--- src/rtl/mem_arb_pkg.sv ---
// rtl/mem_arb_pkg.sv - shared index/entry types and round-robin pointer helper for mem_port_arbiter
package mem_arb_pkg;

    localparam int NUM_REQ_DEF    = 2;
    localparam int DATA_WIDTH_DEF = 32;
    localparam int REQ_IDX_W      = (NUM_REQ_DEF > 1) ? $clog2(NUM_REQ_DEF) : 1;

    typedef logic [REQ_IDX_W-1:0] req_idx_t;

    typedef struct packed {
        req_idx_t                  tag;
        logic [DATA_WIDTH_DEF-1:0] data;
    } rsp_entry_t;

    // Pointer moves just past the winner; holds when nobody was granted.
    function automatic int unsigned rr_next(input int unsigned ptr, input int unsigned g,
                                            input int unsigned n, input logic granted);
        if (!granted) begin
            return ptr;
        end
        return ((g + 1) >= n) ? 0 : (g + 1);
    endfunction

endpackage

--- src/rtl/rr_arbiter.sv ---
// rtl/rr_arbiter.sv - round-robin arbiter with combinational one-hot grant and private pointer
module rr_arbiter
    import mem_arb_pkg::*;
#(
    parameter int NUM_REQ = 2,
    parameter int IDX_W   = (NUM_REQ > 1) ? $clog2(NUM_REQ) : 1
) (
    input  logic               clk,
    input  logic               rst,
    input  logic [NUM_REQ-1:0] req,
    input  logic               en,
    output logic [NUM_REQ-1:0] gnt,
    output logic [IDX_W-1:0]   gnt_idx
);

    logic [IDX_W-1:0] ptr;
    logic [IDX_W-1:0] cand;
    logic             found;

    // Search req starting at ptr and wrapping; first asserted request wins.
    always_comb begin
        gnt     = '0;
        gnt_idx = '0;
        found   = 1'b0;
        cand    = '0;
        for (int i = 0; i < NUM_REQ; i++) begin
            cand = IDX_W'((int'(ptr) + i) % NUM_REQ);
            if (en && !found && req[cand]) begin
                found     = 1'b1;
                gnt[cand] = 1'b1;
                gnt_idx   = cand;
            end
        end
    end

    // Advance the pointer past the winner, hold when idle.
    always_ff @(posedge clk or negedge rst) begin
        if (!rst) begin
            ptr <= '0;
        end else begin
            ptr <= IDX_W'(rr_next(32'(ptr), 32'(gnt_idx), NUM_REQ, found));
        end
    end

endmodule

--- src/rtl/mem_port_arbiter.sv ---
// rtl/mem_port_arbiter.sv - dual-port BRAM sharer: RR load/store arbiters, credited load response FIFO (MEM_ARB_PERF_EN adds perf counters)
module mem_port_arbiter
    import mem_arb_pkg::*;
#(
    parameter int NUM_REQ    = 2,
    parameter int DATA_WIDTH = 32,
    parameter int ADDR_WIDTH = 32,
    parameter int RSP_DEPTH  = 2
) (
    input  logic                          clk,
    input  logic                          rst,
    input  logic [NUM_REQ-1:0]            ld_valid,
    input  logic [NUM_REQ*ADDR_WIDTH-1:0] ld_addr,
    output logic [NUM_REQ-1:0]            ld_ready,
    output logic [NUM_REQ-1:0]            rsp_valid,
    output logic [DATA_WIDTH-1:0]         rsp_data,
    input  logic [NUM_REQ-1:0]            rsp_ready,
    input  logic [NUM_REQ-1:0]            st_valid,
    input  logic [NUM_REQ*ADDR_WIDTH-1:0] st_addr,
    input  logic [NUM_REQ*DATA_WIDTH-1:0] st_data,
    output logic [NUM_REQ-1:0]            st_ready,
    output logic                          ce0,
    output logic                          we0,
    output logic [ADDR_WIDTH-1:0]         address0,
    output logic [DATA_WIDTH-1:0]         dout0,
    input  logic [DATA_WIDTH-1:0]         din0,
    output logic                          ce1,
    output logic                          we1,
    output logic [ADDR_WIDTH-1:0]         address1,
    output logic [DATA_WIDTH-1:0]         dout1,
    input  logic [DATA_WIDTH-1:0]         din1
`ifdef MEM_ARB_PERF_EN
    ,
    output logic [31:0]                   perf_ld_stall,
    output logic [31:0]                   perf_ld_conflict
`endif
);

    localparam int IDX_W = (NUM_REQ > 1) ? $clog2(NUM_REQ) : 1;
    localparam int PTR_W = (RSP_DEPTH > 1) ? $clog2(RSP_DEPTH) : 1;
    localparam int CNT_W = $clog2(RSP_DEPTH + 1);
    localparam int CW    = CNT_W + 1;

    logic [IDX_W-1:0]      fifo_tag  [RSP_DEPTH];
    logic [DATA_WIDTH-1:0] fifo_data [RSP_DEPTH];
    logic [PTR_W-1:0]      rd_ptr, wr_ptr;
    logic [CNT_W-1:0]      occ;
    logic                  inflight;
    logic [IDX_W-1:0]      inflight_tag;

    logic                  fifo_nonempty, pop, credit_ok;
    logic [IDX_W-1:0]      head_tag;
    logic [CW-1:0]         used_slots, cap_slots;
    logic [NUM_REQ-1:0]    ld_gnt, st_gnt;
    logic [IDX_W-1:0]      ld_idx, st_idx;
    logic [DATA_WIDTH-1:0] unused_din1;

    assign unused_din1 = din1;

    function automatic logic [PTR_W-1:0] ptr_inc(input logic [PTR_W-1:0] p);
        return (int'(p) == RSP_DEPTH - 1) ? '0 : p + 1'b1;
    endfunction

    assign fifo_nonempty = (occ != '0);
    assign head_tag      = fifo_tag[rd_ptr];
    assign pop           = fifo_nonempty & rsp_ready[head_tag];

    // The in-flight read already owns a slot; a same-cycle pop frees one.
    assign used_slots = CW'(occ) + CW'(inflight);
    assign cap_slots  = CW'(RSP_DEPTH) + CW'(pop);
    assign credit_ok  = used_slots < cap_slots;

    rr_arbiter #(.NUM_REQ(NUM_REQ), .IDX_W(IDX_W)) u_ld_arb (
        .clk     (clk),
        .rst     (rst),
        .req     (ld_valid),
        .en      (rst & credit_ok),
        .gnt     (ld_gnt),
        .gnt_idx (ld_idx)
    );

    rr_arbiter #(.NUM_REQ(NUM_REQ), .IDX_W(IDX_W)) u_st_arb (
        .clk     (clk),
        .rst     (rst),
        .req     (st_valid),
        .en      (rst),
        .gnt     (st_gnt),
        .gnt_idx (st_idx)
    );

    assign ld_ready = ld_gnt;
    assign ce0      = |ld_gnt;
    assign we0      = 1'b0;
    assign dout0    = '0;
    assign address0 = ce0 ? ld_addr[ld_idx*ADDR_WIDTH +: ADDR_WIDTH] : '0;

    assign st_ready = st_gnt;
    assign ce1      = |st_gnt;
    assign we1      = ce1;
    assign address1 = ce1 ? st_addr[st_idx*ADDR_WIDTH +: ADDR_WIDTH] : '0;
    assign dout1    = ce1 ? st_data[st_idx*DATA_WIDTH +: DATA_WIDTH] : '0;

    assign rsp_data = fifo_nonempty ? fifo_data[rd_ptr] : '0;

    // Present the head entry to its owner only.
    always_comb begin
        rsp_valid = '0;
        if (fifo_nonempty) begin
            rsp_valid[head_tag] = 1'b1;
        end
    end

    // FIFO pointers, occupancy and the one-deep in-flight read tracker.
    always_ff @(posedge clk or negedge rst) begin
        if (!rst) begin
            rd_ptr       <= '0;
            wr_ptr       <= '0;
            occ          <= '0;
            inflight     <= 1'b0;
            inflight_tag <= '0;
        end else begin
            if (inflight) begin
                wr_ptr <= ptr_inc(wr_ptr);
            end
            if (pop) begin
                rd_ptr <= ptr_inc(rd_ptr);
            end
            case ({inflight, pop})
                2'b10:   occ <= occ + 1'b1;
                2'b01:   occ <= occ - 1'b1;
                default: occ <= occ;
            endcase
            inflight     <= ce0;
            inflight_tag <= ld_idx;
        end
    end

    // Capture BRAM read data one cycle after the grant, tagged with its issuer.
    always_ff @(posedge clk) begin
        if (inflight) begin
            fifo_tag[wr_ptr]  <= inflight_tag;
            fifo_data[wr_ptr] <= din0;
        end
    end

`ifdef MEM_ARB_PERF_EN
    logic any_ld, multi_ld;
    assign any_ld   = |ld_valid;
    assign multi_ld = ($countones(ld_valid) > 1);

    // Saturating counters for starved and contended load cycles.
    always_ff @(posedge clk or negedge rst) begin
        if (!rst) begin
            perf_ld_stall    <= '0;
            perf_ld_conflict <= '0;
        end else begin
            if (any_ld && !ce0 && (perf_ld_stall != '1)) begin
                perf_ld_stall <= perf_ld_stall + 1'b1;
            end
            if (multi_ld && (perf_ld_conflict != '1)) begin
                perf_ld_conflict <= perf_ld_conflict + 1'b1;
            end
        end
    end
`endif

endmodule

--- config.mk ---
export PLATFORM = ihp-sg13g2
export DESIGN_NAME = mem_port_arbiter
export DESIGN_NICKNAME = d
export VERILOG_FILES = /design/src/rtl/mem_arb_pkg.sv /design/src/rtl/rr_arbiter.sv /design/src/rtl/mem_port_arbiter.sv
export SDC_FILE = /design/constraint.sdc
export NUM_CORES = 1
export LEC_CHECK = 0
export BUFFER_PORTS_ARGS = -buffer_cell sg13g2_buf_2
export CORE_ASPECT_RATIO = 1.4
export CORE_UTILIZATION = 25
export DETAILED_ROUTE_END_ITERATION = 8
export HOLD_SLACK_MARGIN = 0.03
export RECOVER_POWER = 100
export REMOVE_ABC_BUFFERS = 1
export SLEW_MARGIN = 5
export SYNTH_ARGS = -nofsm -noshare
export SYNTH_HDL_FRONTEND = slang
export SYNTH_SLANG_ARGS = --single-unit
--- constraint.sdc ---
create_clock -name clk -period 2.1 [get_ports clk]
set_input_delay 0.105 -clock clk [delete_from_list [all_inputs] [get_ports clk]]
set_output_delay 0.105 -clock clk [all_outputs]
set_load 0.02 [all_outputs]
--- ihp-sg13g2_excerpts/config.mk ---
# From ihp-sg13g2/config.mk (excerpt)
# The design's config.mk overrides what is set with ?=.
export DONT_USE_CELLS += \
sg13g2_lgcp_1 \
sg13g2_sighold \
sg13g2_slgcp_1 \
sg13g2_dfrbp_2
export MIN_ROUTING_LAYER    ?= Metal2
export MAX_ROUTING_LAYER    ?= Metal5
--- ihp-sg13g2_excerpts/tech.lef ---
# From ihp-sg13g2/lef/sg13g2_tech.lef (excerpt)
LAYER Metal2
  TYPE ROUTING ;
  DIRECTION VERTICAL ;
  PITCH 0.48 ;
  WIDTH 0.20 ;
END Metal2
LAYER Metal3
  TYPE ROUTING ;
  DIRECTION HORIZONTAL ;
  PITCH 0.42 ;
  WIDTH 0.20 ;
END Metal3
LAYER Metal4
  TYPE ROUTING ;
  DIRECTION VERTICAL ;
  PITCH 0.48 ;
  WIDTH 0.20 ;
END Metal4
LAYER Metal5
  TYPE ROUTING ;
  DIRECTION HORIZONTAL ;
  PITCH 0.42 ;
  WIDTH 0.20 ;
END Metal5
# From ihp-sg13g2/lef/sg13g2_stdcell.lef (excerpt)
SITE CoreSite
  CLASS CORE ;
  SIZE 0.48 BY 3.78 ;
END CoreSite
--- ihp-sg13g2_excerpts/setRC.tcl ---
# From ihp-sg13g2/setRC.tcl (excerpt)
# kohm/um and pF/um, for estimates until the routed wires are extracted.
set_layer_rc -layer Metal2 -resistance 2.53519E-03 -capacitance 1.69121E-04
set_layer_rc -layer Metal3 -resistance 1.54329E-03 -capacitance 1.82832E-04
set_layer_rc -layer Metal4 -resistance 6.31424E-04 -capacitance 1.66454E-04
set_layer_rc -layer Metal5 -resistance 6.84051E-04 -capacitance 8.57431E-05
set_wire_rc -signal -resistance 2.07259E-03 -capacitance 1.73072E-04
set_wire_rc -clock -resistance 2.48603E-03 -capacitance 1.44812E-04
--- ihp-sg13g2_excerpts/cells.lib ---
/* Parts of the Liberty data used for synthesis and timing (excerpt, values as in the source). It
   holds, for a selection of cell families, the type with the most total area after synthesis of run
   1. Some cells of the worst setup path after layout of run 1 are included. Delay tables are given
   for some arcs of that path. The other tables are samples, cut to their first index points. Other
   cells, attributes and tables are omitted. */
/* ihp-sg13g2/lib/sg13g2_stdcell_typ_1p20V_25C.lib */
library (sg13g2_stdcell_typ_1p20V_25C) {
  delay_model : table_lookup;
  capacitive_load_unit (1,pf);
  leakage_power_unit : "1pW";
  time_unit : "1ns";
  voltage_unit : "1V";
  nom_temperature : 25;
  nom_voltage : 1.2;
  operating_conditions (sg13g2_stdcell_typ_1p20V_25C) {
    process : 1;
    temperature : 25;
    voltage : 1.2;
  }
  lu_table_template (TIMING_DELAY_7x7ds1) {
    variable_1 : input_net_transition;
    variable_2 : total_output_net_capacitance;
  }
  power_lut_template (passive_POWER_7x1ds1) {
    variable_1 : input_transition_time;
  }
  cell (sg13g2_a21oi_1) {
    area : 9.072;
    cell_leakage_power : 114.477;
    pin (Y) {
      direction : "output";
      function : "!((A1*A2)+B1)";
    }
    pin (A1) {
      direction : "input";
      capacitance : 0.00301392;
    }
    pin (A2) {
      direction : "input";
      capacitance : 0.00304949;
    }
    pin (B1) {
      direction : "input";
      capacitance : 0.00287829;
    }
  }
  cell (sg13g2_and3_1) {
    area : 12.7008;
    pin (X) {
      direction : "output";
      function : "(A*B*C)";
      timing () {
        related_pin : "B";
        timing_sense : positive_unate;
        timing_type : combinational;
        cell_rise (TIMING_DELAY_7x7ds1) {
          index_1 ("0.0186, 0.0966, 0.174, 0.3294, 0.6408, 1.263, 2.5074");
          index_2 ("0.001, 0.0234, 0.039, 0.0648, 0.108, 0.18, 0.3");
          values ( \
            "0.0991048, 0.174572, 0.218677, 0.290269, 0.409874, 0.608918, 0.940411", \
            "0.129781, 0.205969, 0.250111, 0.321909, 0.441341, 0.640349, 0.971786", \
            "0.152556, 0.230409, 0.27465, 0.346648, 0.466386, 0.665333, 0.997062", \
            "0.186527, 0.267492, 0.311633, 0.383739, 0.503387, 0.701837, 1.03332", \
            "0.234867, 0.322889, 0.367178, 0.438386, 0.558913, 0.758174, 1.09012", \
            "0.300565, 0.402416, 0.448567, 0.520572, 0.640538, 0.838875, 1.17102", \
            "0.391261, 0.51569, 0.567002, 0.641074, 0.761564, 0.960369, 1.2917" \
          );
        }
      }
    }
    pin (A) {
      direction : "input";
      capacitance : 0.00253572;
    }
    pin (B) {
      direction : "input";
      capacitance : 0.00251441;
    }
    pin (C) {
      direction : "input";
      capacitance : 0.00252248;
    }
  }
  cell (sg13g2_buf_8) {
    area : 23.5872;
    pin (X) {
      direction : "output";
      function : "A";
      timing () {
        related_pin : "A";
        timing_sense : positive_unate;
        timing_type : combinational;
        cell_rise (TIMING_DELAY_7x7ds1) {
          index_1 ("0.0186, 0.0966, 0.174, 0.3294, 0.6408, 1.263, 2.5074");
          index_2 ("0.001, 0.1872, 0.312, 0.5184, 0.864, 1.44, 2.4");
          values ( \
            "0.0558704, 0.128711, 0.172578, 0.244419, 0.365035, 0.565099, 0.898737", \
            "0.0936785, 0.167695, 0.211413, 0.283443, 0.403843, 0.604508, 0.938082", \
            "0.118276, 0.194256, 0.23788, 0.309986, 0.430223, 0.630608, 0.964049", \
            "0.153844, 0.234287, 0.277558, 0.348997, 0.468887, 0.668695, 1.00243", \
            "0.202884, 0.292883, 0.335451, 0.406911, 0.526009, 0.725633, 1.05896", \
            "0.269509, 0.377137, 0.419155, 0.489546, 0.608051, 0.806617, 1.13888", \
            "0.359444, 0.487487, 0.536873, 0.606497, 0.725066, 0.923544, 1.25452" \
          );
        }
      }
    }
    pin (A) {
      direction : "input";
      capacitance : 0.00856578;
    }
  }
  cell (sg13g2_dfrbpq_1) {
    area : 48.9888;
    cell_leakage_power : 510.516;
    pin (Q) {
      direction : "output";
      function : "IQ";
    }
    pin (CLK) {
      direction : "input";
      capacitance : 0.00276968;
      internal_power () {
        rise_power (passive_POWER_7x1ds1) {
          index_1 ("0.0186, 0.0966, 0.174");
          values ( \
            "0.0110468, 0.0106605, 0.0106869" \
          );
        }
      }
    }
    pin (D) {
      direction : "input";
      capacitance : 0.00141962;
    }
    pin (RESET_B) {
      direction : "input";
      capacitance : 0.00508666;
    }
    ff (IQ,IQN) {
      clear : "RESET_B'";
      clocked_on : "CLK";
      next_state : "D";
    }
  }
  cell (sg13g2_dfrbpq_2) {
    area : 50.8032;
    pin (Q) {
      direction : "output";
      function : "IQ";
      timing () {
        related_pin : "CLK";
        timing_sense : non_unate;
        timing_type : rising_edge;
        cell_rise (TIMING_DELAY_7x7ds1) {
          index_1 ("0.0186, 0.0966, 0.174, 0.3294, 0.6408, 1.263, 2.5074");
          index_2 ("0.001, 0.0468, 0.078, 0.1296, 0.216, 0.36, 0.6");
          values ( \
            "0.167479, 0.239245, 0.282804, 0.354412, 0.474129, 0.673521, 1.006", \
            "0.205028, 0.276785, 0.320311, 0.392013, 0.511729, 0.711206, 1.04357", \
            "0.230715, 0.302456, 0.345941, 0.417511, 0.537241, 0.736556, 1.0695", \
            "0.269105, 0.340814, 0.384362, 0.455974, 0.575667, 0.774967, 1.10725", \
            "0.3243, 0.396061, 0.439583, 0.511148, 0.630938, 0.830225, 1.16242", \
            "0.400433, 0.47233, 0.515871, 0.587529, 0.707205, 0.906748, 1.23883", \
            "0.502744, 0.575123, 0.618683, 0.690349, 0.810033, 1.00941, 1.34157" \
          );
        }
      }
    }
    pin (CLK) {
      direction : "input";
      capacitance : 0.00277906;
    }
    pin (D) {
      direction : "input";
      capacitance : 0.00142328;
    }
    pin (RESET_B) {
      direction : "input";
      capacitance : 0.00513072;
    }
    ff (IQ,IQN) {
      clear : "RESET_B'";
      clocked_on : "CLK";
      next_state : "D";
    }
  }
  cell (sg13g2_mux2_1) {
    area : 18.144;
    cell_leakage_power : 246.339;
    pin (X) {
      direction : "output";
      function : "(!S*A0)+(S*A1)";
    }
    pin (A0) {
      direction : "input";
      capacitance : 0.00278055;
    }
    pin (A1) {
      direction : "input";
      capacitance : 0.00288461;
    }
    pin (S) {
      direction : "input";
      capacitance : 0.00505031;
    }
  }
  cell (sg13g2_nand2_1) {
    area : 7.2576;
    cell_leakage_power : 81.2456;
    pin (Y) {
      direction : "output";
      function : "!(A*B)";
    }
    pin (A) {
      direction : "input";
      capacitance : 0.00288593;
    }
    pin (B) {
      direction : "input";
      capacitance : 0.00297812;
    }
  }
}
# After elaboration in Yosys (flattened, before gate mapping)
# Memory sizes are Yosys's and may differ from the RTL's.
# Cells that the tools add are included.
# word_totals
ff_bits,8
output_inout_bits,170
n_memories,2
input_bits,264
mem_bits_rw,66
word_cells,102
# mem_list
memory,depth,word_bits,rd,rd_ports_with_merged_regs,wr,line,source
fifo_data,2,32,1,0,1,mem_port_arbiter.sv:45,logic [DATA_WIDTH-1:0] fifo_data [RSP_DEPTH];
fifo_tag,2,1,1,0,1,mem_port_arbiter.sv:44,logic [IDX_W-1:0] fifo_tag [RSP_DEPTH];
# op_classes
eq_ne,2
mux,44
addsub,10
shift,3
order_cmp,13
n_reduce_logical,17
n_bitwise,4
# op_table
operator,n
64-bit by 7-bit indexed part select with 32-bit output,3
32-bit 2-to-1 mux,4
1-bit 2-to-1 mux,29
1-bit logical AND,11
"1-bit by 2-bit < comparator with 1-bit output, second input constant",5
2-bit 2-to-1 mux,5
1-bit demux with 1-bit select,5
"1-bit >= comparator, second input constant",5
"1-bit adder, second input constant",4
"1-bit by 1-bit adder with 2-bit output, second input constant",2
"2-bit >= comparator, second input constant",2
2-bit bitwise OR,2
2-bit case mux with 2 select lines,1
2-bit nonzero test,2
2-bit OR reduction,2
2-bit by 1-bit adder with 3-bit output,1
"2-bit by 1-bit adder with 3-bit output, first input constant",1
3-bit < comparator,1
"2-bit by 1-bit adder with 2-bit output, second input constant",1
1-bit AND,2
"2-bit by 1-bit == test with 1-bit output, second input constant",1
"2-bit == test, second input constant",1
1-bit logical NOT,2
"2-bit by 1-bit subtractor with 2-bit output, second input constant",1

# Longest topological paths before layout
# Gate-level depths: netlist of run 1.
# An unclocked memory read counts as a cell.
# depth
depth_word,16
mapped_depth,8
ltp_nobuf,5

# Modules after synthesis
# From an unflattened synthesis of run 1, not the netlist that was laid out.
# hier_totals
hier_cells,651
hier_area_um2,9199.0
# by_module_without_submodules
mod,instances,area_per_inst_um2,cells_each
mem_port_arbiter,1,8963.1,633
rr_arbiter,2,117.9,9

# Worst setup path after synthesis of run 1
# No wires, ideal clock.
# synth_timing
path_kind,reg-to-reg
startpoint,reg rd_ptr
endpoint,reg inflight
stages_incl_launch_ff,8
setup_time_ns,0.172
path_slack_ns,0.838
t_arrival_ns,1.090
period_less_slack_ns,1.262
required_ns,1.928
n_path_buf,3
cell_sequence,dfrbpq_1 > mux2_2 > mux2_1 > buf_4 > o21ai_1 > buf_4 > buf_8 > nor2b_1
# synth_between
elab_chain_len,14
# synth_rtl
item,line,source
"start, declared",mem_port_arbiter.sv:46,"logic [PTR_W-1:0] rd_ptr, wr_ptr;"
"start signal, assigned",mem_port_arbiter.sv:126,rd_ptr <= ptr_inc(rd_ptr);
memory 2 x 1 bit (*),n/a,
1-bit 2-to-1 mux (not written as such) (*) (2 in series),mem_port_arbiter.sv:66,assign pop = fifo_nonempty & rsp_ready[head_tag];
1-bit AND (*),mem_port_arbiter.sv:66,
2-bit by 1-bit adder with 3-bit output (*),mem_port_arbiter.sv:70,assign cap_slots = CW'(RSP_DEPTH) + CW'(pop);
3-bit < comparator (*),mem_port_arbiter.sv:71,assign credit_ok = used_slots < cap_slots;
1-bit AND (*),mem_port_arbiter.sv:77,".en (rst & credit_ok),"
1-bit logical AND,rr_arbiter.sv:28,if (en && !found && req[cand]) begin
1-bit 2-to-1 mux,rr_arbiter.sv:28,
1-bit logical NOT,rr_arbiter.sv:28,
1-bit logical AND (2 in series),rr_arbiter.sv:28,
2-bit 2-to-1 mux (*),rr_arbiter.sv:28,
2-bit OR reduction (*),mem_port_arbiter.sv:92,assign ce0 = |ld_gnt;
via ce0,mem_port_arbiter.sv:22,"output logic ce0,"
"end signal, assigned",mem_port_arbiter.sv:119,inflight <= 1'b0;
"end signal, assigned",mem_port_arbiter.sv:133,inflight <= ce0;
"end, declared",mem_port_arbiter.sv:48,logic inflight;
# The timed path passes the listed nets; every way through them passes the cells marked *. The select of a mux whose other input is x is not followed.
# A chain may end at the register's enable or synchronous reset.

# Worst setup path after layout of run 1
# layout_timing
startpoint,reg rd_ptr
endpoint,out address0[11]
# layout_between
elab_chain_len,15
# layout_rtl
item,line,source
memory 2 x 1 bit (*),n/a,
1-bit 2-to-1 mux (not written as such) (*) (2 in series),mem_port_arbiter.sv:66,
1-bit AND (*),mem_port_arbiter.sv:66,
2-bit by 1-bit adder with 3-bit output (*),mem_port_arbiter.sv:70,
3-bit < comparator (*),mem_port_arbiter.sv:71,
1-bit AND (*),mem_port_arbiter.sv:77,
1-bit logical AND,rr_arbiter.sv:28,
1-bit 2-to-1 mux,rr_arbiter.sv:28,
1-bit logical NOT,rr_arbiter.sv:28,
1-bit logical AND (2 in series),rr_arbiter.sv:28,
1-bit 2-to-1 mux / 2-bit 2-to-1 mux (equally long branches),rr_arbiter.sv:28,
64-bit by 7-bit indexed part select with 32-bit output / 2-bit OR reduction (equally long branches),"mem_port_arbiter.sv:95, mem_port_arbiter.sv:92",
32-bit 2-to-1 mux (*),mem_port_arbiter.sv:95,assign address0 = ce0 ? ld_addr[ld_idx*ADDR_WIDTH +: ADDR_WIDTH] : '0;
"end, declared",mem_port_arbiter.sv:24,"output logic [ADDR_WIDTH-1:0] address0,"
# Mark *: on every way between the ends. The rest lies on a longest branch, timed or not. The select of a mux whose other input is x is not followed.

# Cells and area after synthesis of run 1, for the excerpt's cell types
# synth_cell_usage
cell_type,n,total_area_um2
dfrbpq_1,74,3625.2
mux2_1,100,1814.4
nand2_1,166,1204.8
a21oi_1,100,907.2
and3_1,33,419.1
buf_8,4,94.3
types not in the excerpt (18),194,1642.0
total,671,9707.0

# Worst setup path after layout of run 1, arc by arc
# Loads are pin plus wire capacitance. Wire resistance can move a delay away from a plain table lookup.
# layout_launch
path_kind,reg-to-output
launch_clk_at_ns,0.2954
# layout_path_arcs
cell_type,pins,edge_in_out,wire_delay_in_ns,input_transition_ns,fanout,load_pF,cell_delay_ns,out_arrival_ns
dfrbpq_2,CLK->Q,rise->rise,0.0000,0.0281,7,0.0419,0.2352,0.5306
mux2_2,S->X,rise->fall,0.0005,0.0951,4,0.0219,0.2284,0.7594
mux2_1,S->X,fall->fall,0.0004,0.0640,5,0.0253,0.1962,0.9560
o21ai_1,A2->Y,fall->rise,0.0004,0.0960,1,0.0046,0.1140,1.0704
buf_2,A->X,rise->rise,0.0000,0.0898,2,0.0187,0.1176,1.1881
buf_8,A->X,rise->rise,0.0004,0.0500,1,0.0025,0.0717,1.2601
buf_1,A->X,rise->rise,0.0000,0.0166,5,0.0276,0.1259,1.3861
buf_2,A->X,rise->rise,0.0004,0.1182,8,0.0346,0.1523,1.5388
and3_1,B->X,rise->rise,0.0009,0.0812,1,0.0041,0.1342,1.6739
buf_1,A->X,rise->rise,0.0000,0.0376,1,0.0250,0.1279,1.8018
# layout_capture
t_arrival_ns,1.8022
required_ns,1.9950
path_slack_ns,0.1928

==> results.toml, run 1 <==
[clock_network]
clockBufferDepth = 2
insertion_delay_ns = 0.30
cts_tree = "done"
cts_buffers = 17
path_clk_slew_ns = 0.03
h-tree-depth = 4
cts_root_buf = "buf_8"
cts_sinks = 74

[floorplan]
die_width_um = 202
pin_count = 434
die_h_um = 268
core-area_um2 = 38300
dieArea_um2 = 54000
taps = 0
rows = 61
initial_core_util = 0.253

[placed_design]
place.gp.congestion = 0.714
port_buffers = 368
post_dp_cell_area_um2 = 13600
dpl.hpwl_um = 28200
post-place-cells = 1122

[worst_setup_path]
required_ns = 2.00
r2r_slack_ns = 0.58
worstPathCellList = "mux2_2 -> mux2_1 -> o21ai_1 -> buf_2 -> buf_8 -> buf_1 -> buf_2 -> and3_1 -> buf_1"
worst-path-max-fanout = 8
r2r-start = "inflight$_DFF_PN0_"
cp.arrival_ns = 1.80
slowest_stage = "dfrbpq_2"
worstSetupStartpoint = "rd_ptr$_DFFE_PN0P_"
critPathMaxStageDelay_ns = 0.24
timing.critical_path.to = "address0[11]"
reg2reg_to = "fifo_data[0][26]$_DFFE_PP_"
worst_r2r_path_depth = 4
cp-start-kind = "flop"
crit_path_end_kind = "primary output"
path_class = "flop to primary output"

[layout]
fin_util = 0.384
fin_nets = 1441
drive_gt1_frac = 0.219
antennaDiodeCount = 0
fin_cells = 1181
area_delta_synth_final_pct = 51.3
finish.instance_area_um2 = 14700

[synth]
ys_warn_count = 1
ys_seq_area_frac = 0.373
syn-cell-area_um2 = 9710
ys_ff_latch = 74
avgSynthCellArea_um2 = 14.5
ys_types = 24
syn_inst = 671

[power_and_ir_drop]
p_clk_frac = 0.216
pwr-share-seq = 0.407
ir_drop_v = 0.00340
combPwrFrac = 0.378
total_leakage_power_nw = 1560
p_sw_frac = 0.298
p_sw_w = 0.00228
power_density_nw_per_um2 = 521
p_int_w = 0.00537
total_power_w = 0.00765

[routing]
drtIter0Drc = 240
num_vias = 5900
wl_per_cell_um = 28.0
ant_nets = 0
drc = 0
avgViaCountPerCell = 5.00
first_pass_iters = 4
postRouteWirelength_um = 33000

[timing]
fmax_mhz = 524
setup_viol = 0
slew_viol_final = 0
rsz0062_at_grt = "no"
finalCriticalPeriod_ns = 1.91
worst_pin_slew_ns = 0.474
slew_headroom = 0.811
drv_fanout = 1
fin_crit_sh = 0.908
hold_violations = 0
fin_skew_ns = 0.0105

[status]
outcome = "complete, but fails checks"
violations = "fanout limit"

[global_routing]
grt_overflow = 0
grt_pass1_vias = 6498
antenna_found_initial = 0
track_usage = 0.0790
grt_pass1_wl_um = 47700
grt_max_degree = 17

[min_path]
hp-class = "input pin to flop"

[flow_run]
maxCapViolCount = 0
==> worst max-delay path: cells and delay by family, from the launching register on <==
kind,cells,cell delay (ns)
AOI/OAI and AO/OA,1,0.11
buffers and inverters,5,0.60
DFF,1,0.24
muxes,2,0.43
and+or+nand+nor,1,0.13
==> cell usage in the layout, fill, tap and decap left out, drive strengths merged <==
cell type	count
tiehi	66
a21oi	100
nand4	2
nor2b	4
nor3	1
buf	469
xnor2	2
inv	12
and2	33
xor2	2
dfrbpq	74
nor2	2
tielo	33
o21ai	9
and3	33
nand2	166
nand2b	35
dlygate4sd3	34
mux2	101
nor4	1
and4	2
==> sequential cells by signal, summed over array words and instances (netlist names) <==
signal,count
inflight_tag,1
fifo_data,64
u_st_arb.ptr,1
rd_ptr,1
fifo_tag,2
u_ld_arb.ptr,1
wr_ptr,1
inflight,1
occ,2
==> what timing repair did <==
| item | 4_1_cts | 5_1_grt |
|---|---|---|
| setup buffers | 2 | 0 |
| hold endpoints to repair | 66 | 0 |
| setup endpoints to repair | 12 | 28 |
| pin swaps | 1 | 0 |
| resized for setup | 0 | 2 |
| hold buffers | 34 | 0 |
==> per-stage QoR <==
| stage | hold WS [ns] | setup WS, ns | setup TNS, ns |
|---|---|---|---|
| after floorplan | 0.202 | -0.581 | -44.88 |
| after global placement | 0.271 | 0.346 | 0 |
| after detailed placement | 0.273 | 0.0673 | 0 |
| after CTS | 0.0449 | 0.0672 | 0 |
| after global routing | 0.0838 | 0.0137 | 0 |
| final | 0.0695 | 0.193 | 0 |
==> worst min path at each step <==
stage / start / end / slack, ns / depth (start not counted)
finish: st_valid[1] / u_st_arb.ptr$_DFFE_PN0P_ / 0.07 / 4
CTS: st_valid[1] / u_st_arb.ptr$_DFFE_PN0P_ / 0.04 / 4
detailed placement: wr_ptr$_DFFE_PN0P_ / wr_ptr$_DFFE_PN0P_ / 0.27 / 1
global route: st_valid[1] / u_st_arb.ptr$_DFFE_PN0P_ / 0.08 / 4
floorplan: rst / inflight$_DFF_PN0_ / 0.20 / 0
global placement: wr_ptr$_DFFE_PN0P_ / wr_ptr$_DFFE_PN0P_ / 0.27 / 1
==> power groups by stage <==
stage               Sequential, W  Clock (W)  Combinational, W
finish                    0.00311    0.00165           0.00289
global route              0.00317    0.00174           0.00318
CTS                       0.00312    0.00169           0.00305
detailed placement        0.00313          0           0.00297
global placement          0.00311          0           0.00294
floorplan                 0.00310          0           0.00188
==> layer usage <==
metal   share of wire  up-vias  GRT usage  wire length (um)
Metal1              -     3173          -                 -
Metal2           0.48     2627      0.175             15700
Metal3           0.50      100      0.142             16600
Metal4          0.022        0   0.000639               711
Metal5              0        -          0                 0
==> cell usage after synthesis <==
cell type,n,area (um2)
nand2b_1,35,318
and3_1,33,419
o21ai_1,9,81.6
buf_1,82,595
xnor2_1,2,29.0
and4_1,2,29.0
nor2b_1,4,36.3
mux2_1,100,1810
nor3_1,1,9.07
tielo,1,7.26
tiehi,1,7.26
mux2_2,1,20.0
inv_1,6,32.7
buf_4,2,29.0
and2_1,33,299
dfrbpq_1,74,3630
xor2_1,2,29.0
nand4_1,2,21.8
a21oi_1,100,907
nand2_1,166,1200
nor2_1,2,14.5
buf_2,8,72.6
buf_8,4,94.3
nor4_1,1,10.9
==> cell families after synthesis <==
group | after synthesis | synth area share
multiplexers | 101 | 0.189
flip-flops | 74 | 0.373
XOR/XNOR | 4 | 0.00598
AO/OA/AOI/OAI | 109 | 0.102
AND/OR/NAND/NOR | 279 | 0.243
other | 2 | 0.00150
buffers and inverters | 102 | 0.0849
==> final cells by class <==
type	count	area (um2)
fill	2510	23600
clock buffer	17	749
inverter	6	32.7
sequential	74	3630
timing repair buffer	486	4290
clock inverter	6	32.7
multi-input combinational	493	5240
tie	99	719
(Power assumes the default switching activity.)
==> inputs of run 2 (changes only) <==
--- a/config.mk
+++ b/config.mk
@@ -5,6 +5,7 @@
 export SDC_FILE = /design/constraint.sdc
 export NUM_CORES = 1
 export LEC_CHECK = 0
+export ABC_CLOCK_PERIOD_IN_PS = 2100
 export BUFFER_PORTS_ARGS = -buffer_cell sg13g2_buf_2
 export CORE_ASPECT_RATIO = 1.4
 export CORE_UTILIZATION = 25
==> constraint.sdc (replaced) <==
create_clock -name clk -period 2.1 [get_ports clk]
set_input_delay 0 -clock clk [delete_from_list [all_inputs] [get_ports clk]]
set_output_delay 0 -clock clk [all_outputs]
set_load 0.02 [all_outputs]
==> run 2 against run 1 <==
- highest routed layer unchanged
- die area unchanged
- clock power about the same
- final cell count about the same
- via count down 1.2%
- count of clock-buffer cells in the layout unchanged
- setup slack worse by 0.021 ns
- the flow still finishes with violations (fanout limit)
- sequential share of layout area about the same
- sequential power about the same
- cell area up 0.14%
- register-to-register slack worse by 0.36 ns
- utilization up 0.052 points
==> results.toml, run 2 (synthesis gave the netlist of run 1 again) <==
[timing]
fin_skew_ns = 0.00975
worst_pin_slew_ns = 0.445
fin_crit_sh = 0.918
slew_viol_final = 0
fmax_mhz = 519
finalCriticalPeriod_ns = 1.93
layout_setup_ws_ns = 0.172
slew_headroom = 0.823
setup_viol = 0
drv_fanout = 1
hold_violations = 0
rsz0062_at_grt = "no"

[clock_network]
cts_resized = 0
cts_tree = "done"
h-tree-depth = 4
postCtsSetupRepairBufs = 0
postCtsHoldBufs = 38
cts_root_buf = "buf_8"
clockBufferDepth = 2
cts_sinks = 74
path_clk_slew_ns = 0.03
insertion_delay_ns = 0.29
cts_buffers = 17

[power_and_ir_drop]
power_density_nw_per_um2 = 517
p_sw_frac = 0.296
total_leakage_power_nw = 1560
p_clk_frac = 0.215
combPwrFrac = 0.376
ir_drop_v = 0.00617
p_sw_w = 0.00225
total_power_w = 0.00760
p_int_w = 0.00534
pwr-share-seq = 0.409

[worst_setup_path]
reg2reg_to = "inflight_tag$_DFF_PN0_"
crit_path_end_kind = "primary output"
cp-start-kind = "flop"
r2r_slack_ns = 0.22
required_ns = 2.10
worst_r2r_path_depth = 5
path_class = "flop to primary output"
cp.arrival_ns = 1.93
r2r-start = "rd_ptr$_DFFE_PN0P_"
worst-path-max-fanout = 8

[floorplan]
core-area_um2 = 38300
rows = 61
die_h_um = 268
dieArea_um2 = 54000
taps = 0
pin_count = 434
initial_core_util = 0.253
die_width_um = 202

[placed_design]
place_ws_ns = 0.479
dpl.hpwl_um = 28000
post_dp_cell_area_um2 = 13500
port_buffers = 368
place.gp.congestion = 0.713

[routing]
drc = 0
avgViaCountPerCell = 4.94
drtIter0Drc = 220
ant_nets = 0
num_vias = 5828
first_pass_iters = 4
wl_per_cell_um = 27.8
postRouteWirelength_um = 32800

[layout]
largest-register = "fifo_data"
seqCellArea_um2 = 3630
fin_nets = 1440
layout_commonest_cell = "buf_2"
drive_gt1_frac = 0.222
antennaDiodeCount = 0
area_delta_synth_final_pct = 51.5
multiInputGateArea_um2 = 5240
largest_reg_flops = 64
finish.instance_area_um2 = 14700
final_cell_mix = "244 x buf_2, 203 x buf_1, 166 x nand2_1, 100 x a21oi_1, 100 x mux2_1"
fill_cells = 2509
reg_top3 = "fifo_data x64, fifo_tag x2, occ x2"

[min_path]
hp-class = "input pin to flop"
hold_path_depth = 5
min_to = "occ[1]$_DFFE_PN0P_"
hold_start = "rsp_ready[1]"

[status]
outcome = "complete, but fails checks"
violations = "fanout limit"

[global_routing]
grt_max_degree = 17
grt_pass1_wl_um = 46700
grt_pass1_vias = 6397
track_usage = 0.0781
antenna_found_initial = 0
grt_overflow = 0

[flow_run]
maxCapViolCount = 0
-- run 2: cell types whose count changed in the layout (fill, tap and decap cells not counted), sizes merged --
cell | before | now
dlygate4sd3 | 34 | 38
buf | 469 | 464
-- run 2: layout make-up --
type                    count  share of cell area
inverters                   6             0.00222
multi-input cells         493               0.356
repair buffers            485               0.293
flip-flops and latches     74               0.246
clock inverters             6             0.00222
clock buffers              17              0.0509
tie cells                  99              0.0488
-- run 2: per-layer routing --
layer / share of wire / global-route usage / wire (um) / up-vias
Metal5: 0 / 0 / 0 / -
Metal2: 0.48 / 0.176 / 15900 / 2602
Metal3: 0.50 / 0.138 / 16500 / 59
Metal1: - / - / - / 3167
Metal4: 0.012 / 0.000559 / 405 / 0
-- run 2: critical path, stage by stage (launching register included) --
cell	delay (ns)
dfrbpq_1	0.28
mux2_2	0.25
mux2_1	0.21
o21ai_1	0.39
buf_1	0.23
and3_1	0.15
buf_1	0.13
-- run 2: worst max path at each step --
stage | startpoint | slack [ns] | end
after global placement | rd_ptr$_DFFE_PN0P_ | 0.47 | address0[30]
after global routing | rd_ptr$_DFFE_PN0P_ | 0.01 | address0[15]
after floorplan | u_st_arb.ptr$_DFFE_PN0P_ | -0.48 | address1[0]
after detailed placement | rd_ptr$_DFFE_PN0P_ | 0.48 | address0[30]
after CTS | rd_ptr$_DFFE_PN0P_ | 0.14 | address0[30]
final | rd_ptr$_DFFE_PN0P_ | 0.17 | address0[20]
-- run 2: power by group through the flow --
stage                     Combinational (W)  Clock, W  Sequential (W)
final                               0.00286   0.00163         0.00311
after global routing                0.00313   0.00173         0.00316
after CTS                           0.00302   0.00168         0.00312
after detailed placement            0.00295         0         0.00313
after global placement              0.00292         0         0.00311
after floorplan                     0.00188         0         0.00310
-- run 2: metrics by stage --
step | setup TNS, ns | utilization | hold WS (ns) | instances
floorplan | -34.24 | - | 0.0970 | 672
global placement | 0 | 0.354 | 0.196 | 1119
detailed placement | 0 | 0.354 | 0.201 | 1119
CTS | 0 | 0.390 | 0.0674 | 1180
global route | 0 | 0.384 | 0.0615 | 1180
finish | 0 | 0.384 | 0.0884 | 1180
==> inputs of run 3 (changes only) <==
--- a/config.mk
+++ b/config.mk
@@ -5,10 +5,12 @@
 export SDC_FILE = /design/constraint.sdc
 export NUM_CORES = 1
 export LEC_CHECK = 0
-export ABC_CLOCK_PERIOD_IN_PS = 2100
+export ABC_CLOCK_PERIOD_IN_PS = 2200
 export BUFFER_PORTS_ARGS = -buffer_cell sg13g2_buf_2
 export CORE_ASPECT_RATIO = 1.4
+export CORE_MARGIN = 30
 export CORE_UTILIZATION = 25
+export CTS_BUF_LIST = sg13g2_buf_4 sg13g2_buf_8
 export DETAILED_ROUTE_END_ITERATION = 8
 export HOLD_SLACK_MARGIN = 0.03
 export RECOVER_POWER = 100
==> constraint.sdc (replaced) <==
create_clock -name clk -period 2.2 [get_ports clk]
set_input_delay 0 -clock clk [delete_from_list [all_inputs] [get_ports clk]]
set_output_delay 0 -clock clk [all_outputs]
set_load 0.02 [all_outputs]
==> run 3 against run 2 <==
- the flow still finishes with violations (fanout limit)
- via count is 1.5% higher
- sequential cell count stayed put
- setup slack better by 0.27 ns
- hold slack worse by 0.027 ns
- critical path depth is 2 higher
- sequential share of layout area is 0.71 points higher
- utilization is 1.1 points lower
- cell area is 2.8% lower
- global-route usage is 0.22 points lower
- sequential power is 5% lower
- wire length is 19% higher
- register-to-register slack better by 0.59 ns
- largest cell class unchanged
==> results.toml, run 3 (synthesis gave the netlist of run 1 again) <==
[routing]
first_pass_iters = 4
wl_metal4_um = 1120
drc = 0
ant_nets = 0
postRouteWirelength_um = 39000
num_vias = 5918
drtIter0Drc = 295
wl_per_cell_um = 33.1
avgViaCountPerCell = 5.02
wl_metal3_um = 20100
drt-metal2-wl_um = 17500

[worst_setup_path]
worstPathCellList = "mux2_1 -> mux2_1 -> o21ai_1 -> buf_1 -> buf_1 -> buf_1 -> and3_1 -> buf_1"
path_class = "flop to primary output"
slowest_stage = "mux2_1"
r2r-start = "inflight$_DFF_PN0_"
crit_path_end_kind = "primary output"
required_ns = 2.20
cp.arrival_ns = 1.76
cp_top_family = "buffers and inverters"
worst-path-stages = 8
cp-start-kind = "flop"
critPathBufInv = 4
reg2reg_to = "fifo_data[0][23]$_DFFE_PP_"
critPathMaxStageDelay_ns = 0.25
r2r_slack_ns = 0.81
crit_top_cell = "buf_1"
worst-path-max-fanout = 7
worst_r2r_path_depth = 4

[layout]
drive_gt1_frac = 0.212
antennaDiodeCount = 0
reg_top3 = "fifo_data x64, fifo_tag x2, occ x2"
fin_util = 0.373
area_delta_synth_final_pct = 47.3
seqCellArea_um2 = 3630
fill_cells = 2574
fin_nets = 1438
layout_commonest_cell = "buf_2"
largest_reg_flops = 64
largest-register = "fifo_data"
multiInputGateArea_um2 = 5240
final_cell_mix = "233 x buf_2, 215 x buf_1, 166 x nand2_1, 101 x mux2_1, 100 x a21oi_1"

[power_and_ir_drop]
total_power_w = 0.00666
power_density_nw_per_um2 = 466
total_leakage_power_nw = 1570
ir_drop_v = 0.00509

[timing]
slew_headroom = 0.839
fin_crit_sh = 0.800
hold_ws_ns = 0.0609
fmax_mhz = 568
drv_fanout = 1
setup_tns_ns = 0
hold_violations = 0
slew_viol_final = 0
rsz0062_at_grt = "no"
finalCriticalPeriod_ns = 1.76
setup_viol = 0
worst_pin_slew_ns = 0.403
fin_skew_ns = 0.00597

[floorplan]
rows = 61
initial_core_util = 0.253
core-area_um2 = 38300
die_h_um = 293
dieArea_um2 = 66400
pin_count = 434
taps = 0
die_width_um = 227

[clock_network]
cts_buffers = 17
cts_sinks = 74
h-tree-depth = 4
clockBufferDepth = 2
path_clk_slew_ns = 0.03
cts_resized = 0
cts_root_buf = "buf_8"
postCtsSetupRepairBufs = 0
insertion_delay_ns = 0.23
cts_tree = "done"

[status]
violations = "fanout limit"
outcome = "complete, but fails checks"

[placed_design]
dpl.hpwl_um = 34100
place.gp.congestion = 0.714
port_buffers = 368

[global_routing]
grt_pass1_wl_um = 53200
grt_pass1_vias = 6494
grt_overflow = 0
antenna_found_initial = 0
grt_max_degree = 17
track_usage = 0.0759

[flow_run]
maxCapViolCount = 0

[min_path]
hp-class = "input pin to flop"
hold_start = "ld_valid[0]"
min_to = "inflight$_DFF_PN0_"
hold_path_depth = 3
==> run 3: changes by cell type in the layout (fill, tap and decap cells not counted), sizes merged <==
cell and delta:
buf +1, dlygate4sd3 -3
==> run 3: area by class of cell <==
type	count	share of cell area
Clock inverter	6	0.00228
Tie cell	99	0.0503
Clock buffer	17	0.0280
Timing Repair Buffer	483	0.297
Inverter	6	0.00228
Multi-Input combinational cell	493	0.367
Sequential cell	74	0.254
==> run 3: how the worst max path moves through the flow <==
stage / from / endpoint / slack, ns
5_1_grt: rd_ptr$_DFFE_PN0P_ / address0[21] / 0.26
3_5_place_dp: inflight$_DFF_PN0_ / fifo_data[0][28]$_DFFE_PP_ / 0.78
6_report: rd_ptr$_DFFE_PN0P_ / address0[21] / 0.44
4_1_cts: rd_ptr$_DFFE_PN0P_ / address0[21] / 0.53
2_1_floorplan: u_st_arb.ptr$_DFFE_PN0P_ / address1[0] / -0.38
3_3_place_gp: inflight$_DFF_PN0_ / fifo_data[0][14]$_DFFE_PP_ / 0.78
==> run 3: power breakdown <==
part / switching (W) / internal [W] / total, W
logic: 0.00149 / 0.00126 / 0.00276
registers: 0.000227 / 0.00273 / 0.00296
clock network: 0.000380 / 0.000570 / 0.000951
total: 0.00210 / 0.00456 / 0.00666
==> run 3: worst reg2reg max path, stage delays in order (launching register included) <==
cell and delay (ns):
dfrbpq_1 0.20, nor2b_1 0.33, buf_1 0.30, buf_1 0.23, mux2_1 0.20
==> run 3: per-layer routing <==
metal   GRT usage  part of all wire
Metal2      0.158              0.45
Metal3      0.140              0.52
Metal4    0.00629             0.029
Metal5    0.00120            0.0053
==> run 3: stage by stage <==
step	instances	cell area, um2	setup slack (ns)
floorplan	672	9620	-0.376
global placement	1120	13500	0.779
detailed placement	1120	13500	0.780
CTS	1178	14500	0.529
global route	1178	14300	0.260
finish	1178	14300	0.440
==> run 3: timing repair <==
item	in CTS	in global routing
hold buffers	35	0
endpoints found under the hold margin	67	0
setup endpoints to repair	0	0
